### src/rtl/dct_mac_pkg.sv
// -----------------------------------------------------------------------------
// dct_mac_pkg
// Shared types and helpers for the multi-lane DCT multiply-accumulate array.
//   acc_width()       : accumulator width that cannot overflow over a block
//   round_shift_sat() : optional round-half-up, arithmetic shift, clamp + flag
//   lane_lsb()        : LSB position of a lane inside a flat lane bus
// -----------------------------------------------------------------------------
package dct_mac_pkg;

    // Widest intermediate used by the result post-processing.
    localparam int MAXW = 64;

    typedef struct packed {
        logic signed [MAXW-1:0] value;
        logic                   sat;
    } rss_t;

    function automatic int acc_width(input int dw, input int cw, input int taps);
        return dw + cw + $clog2(taps);
    endfunction

    function automatic int lane_lsb(input int lane, input int width);
        return lane * width;
    endfunction

    // The bias is added in MAXW bits, so it can never wrap the accumulator sum.
    function automatic rss_t round_shift_sat(input logic signed [MAXW-1:0] sum,
                                             input int                     frac,
                                             input int                     rw,
                                             input bit                     rnd);
        logic signed [MAXW-1:0] biased;
        logic signed [MAXW-1:0] shifted;
        logic signed [MAXW-1:0] hi;
        logic signed [MAXW-1:0] lo;
        rss_t                   r;
        biased  = rnd ? sum + (64'sd1 <<< (frac - 1)) : sum;
        shifted = biased >>> frac;
        hi      = (64'sd1 <<< (rw - 1)) - 64'sd1;
        lo      = -(64'sd1 <<< (rw - 1));
        r.value = shifted;
        r.sat   = 1'b0;
        if (shifted > hi) begin
            r.value = hi;
            r.sat   = 1'b1;
        end else if (shifted < lo) begin
            r.value = lo;
            r.sat   = 1'b1;
        end
        return r;
    endfunction

endpackage

### src/rtl/dct_mac_lane.sv
// -----------------------------------------------------------------------------
// dct_mac_lane
// One MAC lane: registered product, block accumulator, and the combinational
// round/shift/saturate of the final sum (accumulator + last product).
// Ports:
//   clk, rst   : clock, synchronous active-high reset
//   i_load     : capture i_data * i_coef into the product register
//   i_step     : advance the accumulator with the registered product
//   i_first    : registered product is tap 0 of a block (restart accumulator)
//   i_data     : signed sample, i_coef : signed coefficient
//   o_res      : rounded/saturated result of acc + product
//   o_sat      : o_res was clamped
// -----------------------------------------------------------------------------
module dct_mac_lane
    import dct_mac_pkg::*;
#(
    parameter int DW    = 8,
    parameter int CW    = 12,
    parameter int TAPS  = 8,
    parameter int RW    = 12,
    parameter int FRAC  = 11,
    parameter int ROUND = 1
) (
    input  logic                 clk,
    input  logic                 rst,
    input  logic                 i_load,
    input  logic                 i_step,
    input  logic                 i_first,
    input  logic signed [DW-1:0] i_data,
    input  logic signed [CW-1:0] i_coef,
    output logic signed [RW-1:0] o_res,
    output logic                 o_sat
);

    localparam int PW = DW + CW;
    localparam int AW = acc_width(DW, CW, TAPS);

    logic signed [PW-1:0] r_mult_res;
    logic signed [AW-1:0] r_acc;
    logic signed [AW-1:0] w_mult_ext;
    logic signed [AW-1:0] w_sum;
    rss_t                 w_rs;
    logic                 w_unused_hi;

    assign w_mult_ext = AW'(r_mult_res);
    assign w_sum      = r_acc + w_mult_ext;
    assign w_rs       = round_shift_sat(MAXW'(w_sum), FRAC, RW, ROUND != 0);
    assign o_res      = w_rs.value[RW-1:0];
    assign o_sat      = w_rs.sat;
    // After clamping, everything above RW is sign extension.
    assign w_unused_hi = ^w_rs.value[MAXW-1:RW];

    // NOTE: state registers use non-blocking assignments so every register
    // samples pre-edge values regardless of statement order.
    always_ff @(posedge clk) begin
        if (rst) begin
            r_mult_res <= '0;
            r_acc      <= '0;
        end else begin
            if (i_load) r_mult_res <= PW'(i_data) * PW'(i_coef);
            if (i_step) r_acc      <= i_first ? w_mult_ext : w_sum;
        end
    end

endmodule

### src/rtl/dct_mac_array.sv
// -----------------------------------------------------------------------------
// dct_mac_array
// LANES parallel MAC lanes sharing one sample stream. Each lane accumulates
// TAPS products, then rounds, shifts and saturates; all lanes are released
// together through a valid/ready output register with backpressure.
// Ports:
//   clk, rst             : clock, synchronous active-high reset
//   in_valid / in_ready  : input beat handshake
//   in_data              : signed sample broadcast to every lane
//   in_coef              : per-lane signed coefficients, lane l at [l*CW +: CW]
//   out_valid/out_ready  : result handshake
//   out_data             : per-lane results, lane l at [l*RW +: RW]
//   out_sat              : per-lane saturation flags
// -----------------------------------------------------------------------------
module dct_mac_array
    import dct_mac_pkg::*;
#(
    parameter int LANES = 8,
    parameter int TAPS  = 8,
    parameter int DW    = 8,
    parameter int CW    = 12,
    parameter int RW    = 12,
    parameter int FRAC  = 11,
    parameter int ROUND = 1
) (
    input  logic                   clk,
    input  logic                   rst,
    input  logic                   in_valid,
    output logic                   in_ready,
    input  logic signed [DW-1:0]   in_data,
    input  logic [LANES*CW-1:0]    in_coef,
    output logic                   out_valid,
    input  logic                   out_ready,
    output logic [LANES*RW-1:0]    out_data,
    output logic [LANES-1:0]       out_sat
);

    localparam int TW = $clog2(TAPS);

    logic [TW-1:0]          r_tap;
    logic                   r_v1;
    logic                   r_first1;
    logic                   r_last1;
    logic                   r_out_valid;
    logic [LANES*RW-1:0]    r_out_data;
    logic [LANES-1:0]       r_out_sat;

    logic                   w_stall;
    logic                   w_accept;
    logic                   w_step;
    logic                   w_load;
    logic [LANES*RW-1:0]    w_res;
    logic [LANES-1:0]       w_sat;

    // A full output register that is not being drained freezes the whole pipe.
    assign w_stall  = r_out_valid && !out_ready;
    assign in_ready = !rst && !w_stall;
    assign w_accept = in_valid && in_ready;
    assign w_step   = r_v1 && !w_stall;
    assign w_load   = w_step && r_last1;

    assign out_valid = r_out_valid;
    assign out_data  = r_out_data;
    assign out_sat   = r_out_sat;

    for (genvar g = 0; g < LANES; g++) begin : g_lane
        dct_mac_lane #(
            .DW    (DW),
            .CW    (CW),
            .TAPS  (TAPS),
            .RW    (RW),
            .FRAC  (FRAC),
            .ROUND (ROUND)
        ) u_lane (
            .clk     (clk),
            .rst     (rst),
            .i_load  (w_accept),
            .i_step  (w_step),
            .i_first (r_first1),
            .i_data  (in_data),
            .i_coef  (in_coef[lane_lsb(g, CW) +: CW]),
            .o_res   (w_res[lane_lsb(g, RW) +: RW]),
            .o_sat   (w_sat[g])
        );
    end

    always_ff @(posedge clk) begin
        if (rst) begin
            r_tap       <= '0;
            r_v1        <= 1'b0;
            r_first1    <= 1'b0;
            r_last1     <= 1'b0;
            r_out_valid <= 1'b0;
            r_out_data  <= '0;
            r_out_sat   <= '0;
        end else begin
            if (w_accept) begin
                r_tap <= (r_tap == TW'(TAPS - 1)) ? '0 : r_tap + TW'(1);
            end
            if (!w_stall) begin
                r_v1 <= w_accept;
                if (w_accept) begin
                    r_first1 <= (r_tap == '0);
                    r_last1  <= (r_tap == TW'(TAPS - 1));
                end
            end
            // A new result takes priority over a simultaneous drain.
            if (w_load) begin
                r_out_valid <= 1'b1;
                r_out_data  <= w_res;
                r_out_sat   <= w_sat;
            end else if (r_out_valid && out_ready) begin
                r_out_valid <= 1'b0;
            end
        end
    end

endmodule

### config.mk
export PLATFORM = ihp-sg13g2
export DESIGN_NAME = dct_mac_array
export DESIGN_NICKNAME = d
export VERILOG_FILES = /design/src/rtl/dct_mac_pkg.sv /design/src/rtl/dct_mac_lane.sv /design/src/rtl/dct_mac_array.sv
export SDC_FILE = /design/constraint.sdc
export NUM_CORES = 2
export LEC_CHECK = 0
export BUFFER_PORTS_ARGS = -buffer_cell sg13g2_buf_2
export CORE_ASPECT_RATIO = 1.75
export CORE_MARGIN = 25
export CORE_UTILIZATION = 23
export DETAILED_ROUTE_END_ITERATION = 12
export MAX_ROUTING_LAYER = Metal4
export PLACE_DENSITY = 0.46
export SYNTH_ARGS = -nofsm -noshare
export SYNTH_HDL_FRONTEND = slang
export SYNTH_SLANG_ARGS = --single-unit
### constraint.sdc
create_clock -name clk -period 10.6 [get_ports clk]
set_input_delay 0.53 -clock clk [delete_from_list [all_inputs] [get_ports clk]]
set_output_delay 0.53 -clock clk [all_outputs]
set_load 0.02 [all_outputs]
==> impl_metrics.py <==
metrics = {
    "synth": {
        "synth-main-ff-cell": "dfrbpq_1",
        "yosysSeqAreaShare_pct": 17.7,
        "synth-simple-area-share_pct": 29.7,
        "netlist_top_cells_area": "dfrbpq_1, xnor2_1, o21ai_1",
        "yosysUniqueCellTypes": 43,
        "synth.top_cell.area_share_pct": 17.7,
        "netlist_instances": 11100,
        "synth_mux_area_share_pct": 1.32,
        "synth_largest_area_cell": "dfrbpq_1",
        "synth_area_sq_um": 126000,
        "syn_avg_cell_area_sq_um": 11.3,
        "synth_comb_area_leader": "simple AND/OR/NAND/NOR gates",
        "synthXorXnorAreaFrac_pct": 16.4,
        "yosys_warnings": 1,
        "synth_compound_area_share_pct": 21.9,
        "yosys_register_bits": 455,
    },
    "sta": {
        "setup_tns_ps": 0,
        "rsz0062_at_grt": "false",
        "fin_skew_ps": 15.7,
        "slew_viol_final": 0,
        "worst_slew_pin_slew_ps": 913,
        "fin_ws_ps": 5450,
        "drv_fanout": 0,
        "fmax_mhz": 194,
        "min_period_ps": 5150,
        "setup-violations-final": 0,
        "post-route-period-util_pct": 48.6,
        "slew_headroom_pct": 63.6,
        "finalHoldViolations": 0,
    },
    "min_path": {
        "holdPathEnd": "out_sat[5]",
        "hold_depth": 2,
        "hold_class": "reg2reg",
        "hp-start": "out_sat[5]",
    },
    "clock_network": {
        "cts_tree": "built",
        "cts_made_buffers": 83,
        "cts_setup_buffers": 0,
        "cts-root-buf": "buf_16",
        "holdBufCountCts": 0,
        "clock_path_buffers": 4,
        "cts_max_level": 4,
        "cts_resized": 0,
        "cts_num_sinks": 455,
        "insertion_delay_ps": 390,
        "clkTransAtPathRegs_ps": 30,
    },
    "layout": {
        "nets": 11200,
        "final_cell_mix": "nand2_1, o21ai_1, xnor2_1",
        "final_common_cell": "nand2_1",
        "syn2layout_area_growth_pct": 0.485,
        "fillCellCount": 39500,
        "multi_input_area_sq_um": 87500,
        "final_layout_size_suffix_gt1_share_pct": 3.81,
        "final-seq-area_sq_um": 22300,
    },
    "power": {
        "ir_worst_vdd_uv": 6050,
        "powerDensity_nw_per_um2": 74.6,
        "power_uw": 9450,
        "leakagePower_uw": 26.4,
    },
    "routing": {
        "wl_metal2_microns": 186000,
        "first_iter_violations": 3977,
        "vias_per_cell": 6.23,
        "ant_nets": 0,
        "wire_per_inst_microns": 30.5,
        "wirelength_microns": 340000,
        "first_pass_iters": 7,
        "wl_metal3_microns": 142000,
        "route.detailed.drc": 0,
        "vias": 69500,
        "dr_wl_metal4_microns": 12400,
    },
    "setup_path": {
        "endpoint_kind": "flop",
        "cp-start-kind": "flop",
        "cp_num_buf_inv": 2,
        "r2r_start": "g_lane[7].u_lane.r_mult_res[0]",
        "critPathMaxFanout": 8,
        "critPathKind": "reg2reg",
        "cpMaxStageDelayCell": "a221oi_1",
        "crit_family": "compound AO/OA/AOI/OAI gates",
        "critPathMostFrequentCell": "a21oi_1",
        "rr_endpoint": "out_data[85]",
        "critPathMaxStageDelay_ps": 470,
        "reg2reg_slack_ps": 5450,
        "startpoint": "g_lane[7].u_lane.r_mult_res[0]",
        "cp.arrival_ps": 5400,
        "r2r_cells": 27,
        "required_ps": 10850,
    },
    "die": {
        "die_w_microns": 610,
        "start_util_pct": 23.1,
        "ios": 214,
        "die-area_sq_um": 628000,
        "die_h_microns": 1030,
        "fp-row-count": 258,
        "core_area_sq_um": 545000,
        "tap_cells": 0,
    },
    "placed_design": {
        "port_buffers": 213,
        "hpwl_microns": 286000,
        "place.gp.congestion": 0.592,
        "pre_cts_ws_ps": 5120,
    },
    "status": {
        "outcome": "completed",
    },
    "global_route": {
        "grt_overflow_total": 0,
        "grt_pass1_vias": 66300,
        "antenna_found_initial": 8,
        "grt_pass1_wl_microns": 497000,
        "grt.total_usage_pct": 9.27,
        "grt_max_degree": 9,
    },
    "flow_run": {
        "timing.max_cap.violations": 0,
    },
}
## cell families (layout without fill, tap and decap cells)
| kind of cell | after synthesis | count (layout) |
|---|---|---|
| muxes | 92 | 92 |
| other | 1 | 458 |
| and+or+nand+nor | 4506 | 4506 |
| DFF | 455 | 455 |
| AOI/OAI and AO/OA | 2763 | 2763 |
| xor gates and xnor gates | 1425 | 1425 |
| buffers and inverters | 1876 | 1447 |
## worst max-delay path by stage
| stage | endpoint | slack, ps | cells after the start |
|---|---|---|---|
| 2_1_floorplan | g_lane[1].u_lane.r_mult_res[19] | 6630 | 33 |
| 3_3_place_gp | g_lane[2].u_lane.r_mult_res[18] | 5230 | 29 |
| 3_5_place_dp | g_lane[7].u_lane.r_mult_res[18] | 5120 | 31 |
| 4_1_cts | out_data[88] | 5390 | 27 |
| 5_1_grt | out_data[84] | 4880 | 27 |
| 6_report | out_data[85] | 5450 | 27 |
## worst min-delay path, cell delays in order, from the launching register on
cell and delay, ps:
dfrbpq_1 170, nand2_1 30, a21oi_1 50
## where the power goes
part	internal, uW	switching, uW
Clock	1230	656
Combinational	1760	2820
Sequential	2690	264
## Yosys cell counts, types with 14 or more instances
master	instances
o21ai_1	1252
nand3b_1	34
dfrbpq_1	455
a221oi_1	195
nand4_1	76
buf_1	1027
nor3_2	14
xnor2_1	1065
buf_2	242
or3_1	34
a22oi_1	270
mux2_1	91
nand3_1	368
or2_1	262
and3_1	53
nor2b_1	162
buf_4	132
nand2_1	1370
nand2b_1	298
nand2_2	25
nor2_1	1042
nor3_1	359
inv_1	361
xor2_1	360
and2_1	336
a21oi_2	48
buf_8	103
a21oi_1	774
nor4_1	33
nor2_2	14
a21o_1	223
## registers in the layout, indices dropped and copies added, names as in the netlist
name,count
g_lane.u_lane.r_acc,184
g_lane.u_lane.r_mult_res,160
out_data,96
out_sat,8
out_valid,1
r_first1,1
r_last1,1
r_tap,3
r_v1,1
## cell type report
cell class	instances	share of cell area [%]
clock inverter	2	0.0143
clock buffer	90	3.20
inverter	364	1.57
timing repair buffer	991	5.98
sequential	455	17.6
multi-input combinational	8786	69.0
tie	455	2.60
antenna	3	0.0129
## per-layer routing
layer	GRT usage, %	vias up	part of all wire (%)
Metal2	17.2	31500	55
Metal1	-	36400	-
Metal3	10.2	1533	42
Metal4	0.178	0	3.6
Metal5	-	-	0
## metrics by stage
stage | hold slack, ps | cell area, sq um | utilization (%) | instances
2_1_floorplan | 276 | 129000 | - | 11600
3_3_place_gp | 288 | 123000 | 22.5 | 11100
3_5_place_dp | 288 | 123000 | 22.5 | 11100
4_1_cts | 289 | 127000 | 23.2 | 11100
5_1_grt | 303 | 127000 | 23.2 | 11100
6_report | 296 | 127000 | 23.2 | 11100
No activity file was read; power rests on OpenSTA's default activity.
